$ cat config.mk
export PLATFORM = asap7
export DESIGN_NAME = nes_pad_responder_flat
export DESIGN_NICKNAME = d
export VERILOG_FILES = /design/src/rtl/nes_pad_pkg.sv /design/src/rtl/nes_pad_responder_if.sv /design/src/rtl/nes_pad_sync.sv /design/src/rtl/nes_pad_responder.sv /design/src/flat_wrapper.sv
export SDC_FILE = /design/constraint.sdc
export NUM_CORES = 1
export LEC_CHECK = 0
export BUFFER_PORTS_ARGS = -buffer_cell BUFx2_ASAP7_75t_R
export CAP_MARGIN = 20
export CORE_ASPECT_RATIO = 0.6
export CORE_MARGIN = 2
export CORE_UTILIZATION = 42
export CORNER = WC
export CTS_BUF_LIST = BUFx8_ASAP7_75t_R
export DETAILED_ROUTE_END_ITERATION = 16
export PLACE_DENSITY = 0.75
export SLEW_MARGIN = 20
export SYNTH_ARGS = -nofsm -noshare
export SYNTH_HDL_FRONTEND = slang
export SYNTH_SLANG_ARGS = --single-unit
$ cat constraint.sdc
# times in ps, capacitances in fF
create_clock -name clk -period 495 [get_ports clk]
set_clock_uncertainty 5 [all_clocks]
set_input_delay 99 -clock clk [delete_from_list [all_inputs] [get_ports clk]]
set_output_delay 99 -clock clk [all_outputs]
set_load 2 [all_outputs]
$ cat src/rtl/nes_pad_pkg.sv
// Shared types for the NES pad responder: FSM state encoding and the
// button bit positions inside the parallel button word.
`timescale 1ns/1ps
package nes_pad_pkg;

  typedef enum logic [1:0] {
    IDLE  = 2'd0,
    LOAD  = 2'd1,
    SHIFT = 2'd2,
    DONE  = 2'd3
  } state_e;

  localparam int BTN_A      = 0;
  localparam int BTN_B      = 1;
  localparam int BTN_SELECT = 2;
  localparam int BTN_START  = 3;
  localparam int BTN_UP     = 4;
  localparam int BTN_DOWN   = 5;
  localparam int BTN_LEFT   = 6;
  localparam int BTN_RIGHT  = 7;

endpackage

$ cat src/rtl/nes_pad_responder_if.sv
// Three-wire NES controller link. The host (controller reader) drives
// latch and shift clock; the pad answers on the active-low data line.
`timescale 1ns/1ps
interface nes_pad_responder_if;
  logic nes_latch;
  logic nes_clk;
  logic nes_data;

  modport master (output nes_latch, output nes_clk, input nes_data);
  modport slave  (input nes_latch, input nes_clk, output nes_data);
endinterface

$ cat src/rtl/nes_pad_sync.sv
// Multi-flop synchroniser for one asynchronous host strobe, followed by
// a single edge-detect flop that yields one-clk rise/fall events.
`timescale 1ns/1ps
module nes_pad_sync #(
  parameter int SYNC_STAGES = 2
) (
  input  logic clk,
  input  logic reset_n,
  input  logic i_async,
  output logic o_level,
  output logic o_rise,
  output logic o_fall
);

  logic [SYNC_STAGES-1:0] r_sync;
  logic                   r_last;

  // Shift the pin through the synchroniser chain and remember the last level.
  // NOTE: sequential state uses non-blocking assignments so every flop samples
  // the pre-edge value of its neighbour, which is what makes the chain a chain.
  // NOTE: async reset clears only control flops; there are no memories here.
  always_ff @(posedge clk or negedge reset_n) begin
    if (!reset_n) begin
      r_sync <= '0;
      r_last <= 1'b0;
    end else begin
      r_sync <= {r_sync[SYNC_STAGES-2:0], i_async};
      r_last <= r_sync[SYNC_STAGES-1];
    end
  end

  assign o_level = r_sync[SYNC_STAGES-1];
  assign o_rise  = r_sync[SYNC_STAGES-1] & ~r_last;
  assign o_fall  = ~r_sync[SYNC_STAGES-1] & r_last;

endmodule

$ cat src/rtl/nes_pad_responder.sv
// Device end of the NES controller link: emulates the pad's 4021 shift
// register. Latch loads the (active-low) button word, each host clock rise
// shifts one bit out, and the frame completes after N_BITS shifts.
// Optional feature macro: NES_PAD_TURBO_EN (turbo auto-fire on A/B).
`timescale 1ns/1ps
module nes_pad_responder
  import nes_pad_pkg::*;
#(
  parameter int SYNC_STAGES = 2,
  parameter int N_BITS      = 8,
  parameter int TURBO_DIV   = 4
) (
  input  logic                clk,
  input  logic                reset_n,
  input  logic [N_BITS-1:0]   buttons,
  input  logic [1:0]          turbo,
  nes_pad_responder_if.slave  link,
  output logic                frame_done,
  output logic [4:0]          bit_idx
);

  if (N_BITS < 2 || N_BITS > 16) begin : g_bad_n_bits
    $error("nes_pad_responder: N_BITS must be in 2..16");
  end
  if (SYNC_STAGES < 2) begin : g_bad_sync_stages
    $error("nes_pad_responder: SYNC_STAGES must be >= 2");
  end

  logic              w_latch_s;
  logic              w_latch_fall;
  logic              w_latch_rise_unused;
  logic              w_clk_rise;
  logic              w_clk_level_unused;
  logic              w_clk_fall_unused;
  logic [N_BITS-1:0] w_load_word;

  state_e            r_state;
  logic [N_BITS-1:0] r_shift;
  logic              r_data;
  logic              r_done;
  logic [4:0]        r_idx;

  nes_pad_sync #(.SYNC_STAGES(SYNC_STAGES)) u_sync_latch (
    .clk     (clk),
    .reset_n (reset_n),
    .i_async (link.nes_latch),
    .o_level (w_latch_s),
    .o_rise  (w_latch_rise_unused),
    .o_fall  (w_latch_fall)
  );

  nes_pad_sync #(.SYNC_STAGES(SYNC_STAGES)) u_sync_clk (
    .clk     (clk),
    .reset_n (reset_n),
    .i_async (link.nes_clk),
    .o_level (w_clk_level_unused),
    .o_rise  (w_clk_rise),
    .o_fall  (w_clk_fall_unused)
  );

`ifdef NES_PAD_TURBO_EN
  localparam int TCW = (TURBO_DIV > 1) ? $clog2(TURBO_DIV) : 1;

  logic [TCW-1:0] r_turbo_cnt;
  logic           r_turbo_phase;

  // Count latch falling edges; flip the turbo phase every TURBO_DIV of them.
  always_ff @(posedge clk or negedge reset_n) begin
    if (!reset_n) begin
      r_turbo_cnt   <= '0;
      r_turbo_phase <= 1'b0;
    end else if (w_latch_fall) begin
      if (r_turbo_cnt == TCW'(TURBO_DIV - 1)) begin
        r_turbo_cnt   <= '0;
        r_turbo_phase <= ~r_turbo_phase;
      end else begin
        r_turbo_cnt <= r_turbo_cnt + 1'b1;
      end
    end
  end

  // Active-low load word; turbo buttons read as released during phase 1.
  // NOTE: the default assignment first keeps this combinational block latch-free.
  always_comb begin
    w_load_word = ~buttons;
    if (r_turbo_phase) begin
      if (turbo[0]) w_load_word[BTN_A] = 1'b1;
      if (turbo[1]) w_load_word[BTN_B] = 1'b1;
    end
  end
`else
  logic w_turbo_unused;

  assign w_load_word    = ~buttons;
  assign w_turbo_unused = ^{turbo, TURBO_DIV[0]};
`endif

  // Pad FSM: latch has priority from any state, host clock rises shift in SHIFT.
  always_ff @(posedge clk or negedge reset_n) begin
    if (!reset_n) begin
      r_state <= IDLE;
      r_shift <= '1;
      r_data  <= 1'b1;
      r_done  <= 1'b0;
      r_idx   <= '0;
    end else begin
      r_done <= 1'b0;
      if (w_latch_s) begin
        r_state <= LOAD;
        r_shift <= w_load_word;
        r_data  <= w_load_word[0];
        r_idx   <= '0;
      end else begin
        case (r_state)
          IDLE: r_data <= 1'b1;
          LOAD: begin
            // The word loaded on the last latched cycle stays frozen.
            if (w_latch_fall) r_state <= SHIFT;
          end
          SHIFT: begin
            if (w_clk_rise) begin
              r_shift <= {1'b1, r_shift[N_BITS-1:1]};
              r_idx   <= r_idx + 5'd1;
              if (r_idx == 5'(N_BITS - 1)) begin
                r_done  <= 1'b1;
                r_data  <= 1'b1;
                r_state <= DONE;
              end else begin
                r_data <= r_shift[1];
              end
            end
          end
          DONE:    r_data  <= 1'b1;
          default: r_state <= IDLE;
        endcase
      end
    end
  end

  assign link.nes_data = r_data;
  assign frame_done    = r_done;
  assign bit_idx       = r_idx;

endmodule

$ cat src/flat_wrapper.sv
// flat-port wrapper written by rule: the top's interface ports become plain ports
module nes_pad_responder_flat import nes_pad_pkg::*;
#(
  parameter int SYNC_STAGES = 2,
  parameter int N_BITS      = 8,
  parameter int TURBO_DIV   = 4
)
  (clk, reset_n, buttons, turbo, frame_done, bit_idx, link_nes_latch, link_nes_clk, link_nes_data);
  nes_pad_responder_if link_i ();
  input  logic clk;
  input  logic reset_n;
  input  logic [N_BITS-1:0] buttons;
  input  logic [1:0] turbo;
  output logic frame_done;
  output logic [4:0] bit_idx;
  input wire logic [$bits(link_i.nes_latch)-1:0] link_nes_latch;
  input wire logic [$bits(link_i.nes_clk)-1:0] link_nes_clk;
  output wire logic [$bits(link_i.nes_data)-1:0] link_nes_data;
  assign link_i.nes_latch = link_nes_latch;
  assign link_i.nes_clk = link_nes_clk;
  assign link_nes_data = link_i.nes_data;
  nes_pad_responder #(.SYNC_STAGES(SYNC_STAGES), .N_BITS(N_BITS), .TURBO_DIV(TURBO_DIV)) u_core (.clk(clk), .reset_n(reset_n), .buttons(buttons), .turbo(turbo), .link(link_i), .frame_done(frame_done), .bit_idx(bit_idx));
endmodule
* After elaboration in Yosys (flattened, before gate mapping) *
Index checks and enable logic that the tools add are counted.

word-level totals
  register bits = 23
  input port bits = 14

operators by class
  add/sub/neg operators = 1
  equal/unequal tests = 7
  mux-type cells = 19
  bitwise logic cells = 5
  reduce and logical (&&, ||, !) cells = 9

operator list
  kind                                            count
  2-to-1 mux 8 bit                                3
  2-to-1 mux 5 bit                                3
  2-to-1 mux 2 bit                                4
  inverter 8 bit                                  1
  2-to-1 mux 1 bit                                7
  != test 3 bit (second input constant)           2
  nonzero test 3 bit                              2
  adder 5 x 1 -> 5 bit (second input constant)    1
  == test 5 x 3 -> 1 bit (second input constant)  1
  == test 2 bit (second input constant)           2
  case mux 2 bit (2 select lines)                 1
  AND reduction 2 bit                             2
  AND reduction 4 bit                             1
  nonzero test 2 bit                              2
  != test 3 x 2 -> 1 bit (second input constant)  1
  bitwise AND 1 bit                               2
  == test 2 x 1 -> 1 bit (second input constant)  1
  zero test 2 bit                                 1
  inverter 1 bit                                  2
  case mux 1 bit (2 select lines)                 1
  OR reduction 2 bit                              1

* Depth between registers and ports, before layout *
  word-level depth = 5
  depth in mapped cells = 6
  gate-level depth less buffers = 4

* Cells and area by module *
A second synthesis with hierarchy kept.

unflattened totals
  cells, all modules = 109
  area, all modules = 16.082 um^2

by module, submodules not included
  module             instances  cells each  area an instance (um^2)
  nes_pad_responder  1          93          12.991
  nes_pad_sync       2          8           1.545

* Least setup slack after synthesis *
No wires, ideal clock.

  kind = register to register
  start point = reg u_core.r_state[0]
  end point = reg u_core.r_idx[2] (netlist: u_core.bit_idx[2])
  setup time = 38.8 ps
  arrival time = 314.7 ps
  path slack = 136.5 ps
  stages on the path, launching flop included = 6
  cells stage by stage = DFFASRHQNx1 INVx1 OR5x1 BUFx6f OR4x1 OAI21x1

on the way
  cells in the longest elaborated chain, start to end = 3

ends and longest elaborated chain
  what                                  line                      source
  start: declaration                    nes_pad_responder.sv:37   state_e r_state;
  start signal: assignment              nes_pad_responder.sv:101  r_state <= IDLE;
  start signal: assignment              nes_pad_responder.sv:109  r_state <= LOAD;
  start signal: assignment              nes_pad_responder.sv:118  if (w_latch_fall) r_state <= SHIFT;
  == test 2 bit                         nes_pad_responder.sv:114  case (r_state)
  nonzero test 2 bit (no source line)   -
  AND reduction 2 bit (no source line)  -
  end signal: assignment                nes_pad_responder.sv:123  r_idx <= r_idx + 5'd1;
  end: declaration                      nes_pad_responder.sv:41   logic [4:0] r_idx;

Every way passes these cells.
A chain may end at the register's enable or synchronous reset.

* Worst setup path in the final report *
Ends and elaborated chain as after synthesis.

==> impl_metrics.ini <==
[cts]
insertion_delay_ps = 65
clkTransAtPathRegs_ps = 25
cts_hold_buf = 0
numCtsBuffers = 3
cts_resized = 0
cts.sinks = 22
h-tree-depth = 1
cts_max_path_buffers = 2
cts_tree = done
cts_setup_buffers = 0
root_buffer = BUFx8

[power]
power_density_mw_per_mm2 = 4010
internal-power_uw = 53.4
power_leakage_uw = 0.167
pwr-share-comb_pct = 12.8
power.share.clock_pct = 40.7
power.share.sequential_pct = 46.6
p_switching_uw = 21.1
p_sw_share_pct = 28.3
vdd_drop_max_mv = 1.01

[detailed_routing]
vias = 984
drtPass1Iterations = 3
drt-vias-per-instance = 5.93
drt-total-wl_um = 272
wl_per_cell_um = 1.64
drt_iter0_markers = 43
detail-route-antenna-nets = 0
drc = 0

[critical_path]
cp_slowest_stage_delay_ps = 121
critPathSlowestCell = OR5x1
startpoint_type = register
crit_arrival_ps = 416
reg2reg_depth = 4
required_ps = 525
cp-end-kind = register
cp_cell_sequence = INVx1, OR5x1, OR4x1, OAI21x1
path_max_fanout = 10
path_class = reg2reg

[timing]
worst_slew_pin_slew_ps = 171
finalHoldViolCount = 0
fin_crit_ps = 386
setup_tns_ps = 0
drv_slew = 0
fmax_mhz = 2590
min_period_over_period_pct = 78.0
max-slew-margin-rel_pct = 46.5
finalSetupViolCount = 0
rsz0062_at_grt = no

[die]
rows = 16
start_util_pct = 45.7
ioPinCount = 21
dieArea_um2 = 102
die_h_um = 8.67
die_w_um = 11.8
core_um2 = 33.4

[cells_and_area]
fillers = 173
ff_latch_area_um2 = 8.34
fin_cells = 166
fin_nets = 149
antenna_cells = 0
drive_gt1_share_pct = 29.1
final_core_util_pct = 55.8
syn_to_final_growth_pct = 22.0
multiInputGateArea_um2 = 5.54

[global_route]
grt.busiest_layer = M2
grt_pass1_wl_um = 462
grt_use_total_pct = 3.46
use_m2_pct = 7.54
grt_pass1_vias = 959
use_m4_pct = 2.71
overflow = 0
grtUsagem3_pct = 5.89
grt_max_degree = 23

[placed_design]
gp_congestion = 0.553
dp_cells = 162
hpwl_um = 210
portBuffers = 18

[logic_synthesis]
syn-mean-instance-area_um2 = 0.164
synth_top_area_share_pct = 54.7
synth-seq-area-share_pct = 54.7
synth_seq_cells = 22
ys_warn_count = 1
syn-cell-area_um2 = 15.3
netlist_instances = 93
yosysTopAreaCell = DFFASRHQNx1
synth.area.top_cells = DFFASRHQNx1, OAI21x1, OA22x2
synth_cell_type_count = 24

[outcome]
status = complete, no violations

[worst_hold_path]
holdPathStages = 1
hold_path_class = in2reg

[job]
maxCapViolations = 0
[logic make-up after synthesis]
kind of cell / synth area share [%]
other: 0.287
DFF: 54.7
buffers and inverters: 8.70
and+or+nand+nor: 15.4
AOI/OAI and AO/OA: 20.9
[synthesized netlist by cell type (all sizes together)]
cell type and number:
TIEHI 1, NOR2 6, AO31 1, AOI211 1, AOI21 1, OR5 2
INV 17, AND2 1, AND4 3, OR4 4, BUF 3, OR2 3
AO21 2, NAND2 2, AND3 2, OA211 3, DFFASRHQN 22, OR3 2
OA22 6, OAI21 10, OA21 1
[state kept, by name, indices dropped and copies added (netlist names)]
signal,count
u_core.u_sync_latch.r_last,1
u_core.frame_done,1
u_core.r_state,2
u_core.u_sync_clk.r_sync,2
u_core.u_sync_latch.r_sync,2
u_core.r_shift,7
u_core.bit_idx,5
u_core.link.nes_data,1
u_core.u_sync_clk.r_last,1
[layout by cell type, fill, tap and decap left out]
master	count
INVx8	1
OA21x2	1
AOI21x1	1
BUFx8	3
INVx3	1
INVx1	16
OR5x1	2
OA22x2	6
AND2x2	1
BUFx2	19
OA211x2	3
OAI21x1	10
OR2x2	3
AO31x2	1
DFFASRHQNx1	22
NOR2x1	6
AND4x1	3
NAND2x1	2
TIEHIx1	22
OR4x1	4
AOI211x1	1
AO21x1	2
OR3x1	2
AND3x1	2
[power groups by stage]
stage / Clock [µW] / Sequential, µW / Combinational (µW)
2_1_floorplan: 0 / 35.0 / 7.22
3_3_place_gp: 0 / 35.4 / 9.34
3_5_place_dp: 0 / 35.5 / 9.51
4_1_cts: 30.5 / 34.8 / 9.51
5_1_grt: 31.8 / 35.0 / 10.2
6_report: 30.4 / 34.8 / 9.52
[per-layer routing]
metal / wire [µm] / vias up
M7: 0 / -
M6: 0 / 0
M5: 9 / 0
M4: 40 / 14
M3: 121 / 54
M2: 102 / 539
M1: - / 377
[worst max-delay path: cells and delay by family, from the launching register on]
family,cells,cell delay [ps]
flip-flops,1,98
AND/OR/NAND/NOR,2,196
buffers and inverters,1,41
AO/OA/AOI/OAI,1,15
[through the flow]
| stage | worst slack [ps] | area (µm²) | power, µW | hold WS, ps |
|---|---|---|---|---|
| 2_1_floorplan | 136 | 16.2 | 42.3 | 51.2 |
| 3_3_place_gp | 116 | 18.0 | 44.7 | 62.5 |
| 3_5_place_dp | 110 | 18.0 | 45.0 | 65.5 |
| 4_1_cts | 111 | 18.6 | 74.8 | 28.3 |
| 5_1_grt | 102 | 18.6 | 76.9 | 25.5 |
| 6_report | 109 | 18.6 | 74.7 | 28.0 |
[layout make-up]
class	count	share of cell area (%)
flip-flops and latches	22	44.8
well taps	32	5.02
tie cells	22	5.17
multi-input cells	50	29.8
clock buffers	3	2.82
clock inverters	1	0.392
repair buffers	19	7.45
inverters	17	4.55
[path summary, 6_finish.rpt]
path | start | endpoint | slack [ps]
max in group asynchronous | reset_n | u_core.link.nes_data | 346
min in group asynchronous | reset_n | u_core.u_sync_latch.r_sync[1] | 57
min reg2reg | u_core.u_sync_latch.r_sync[0] | u_core.u_sync_latch.r_sync[1] | 65
min | link_nes_latch | u_core.u_sync_latch.r_sync[0] | 28
max reg2reg | u_core.r_state[0] | u_core.bit_idx[2] | 109
max | u_core.r_state[0] | u_core.bit_idx[2] | 109
Power figures use the tool's default switching activity.
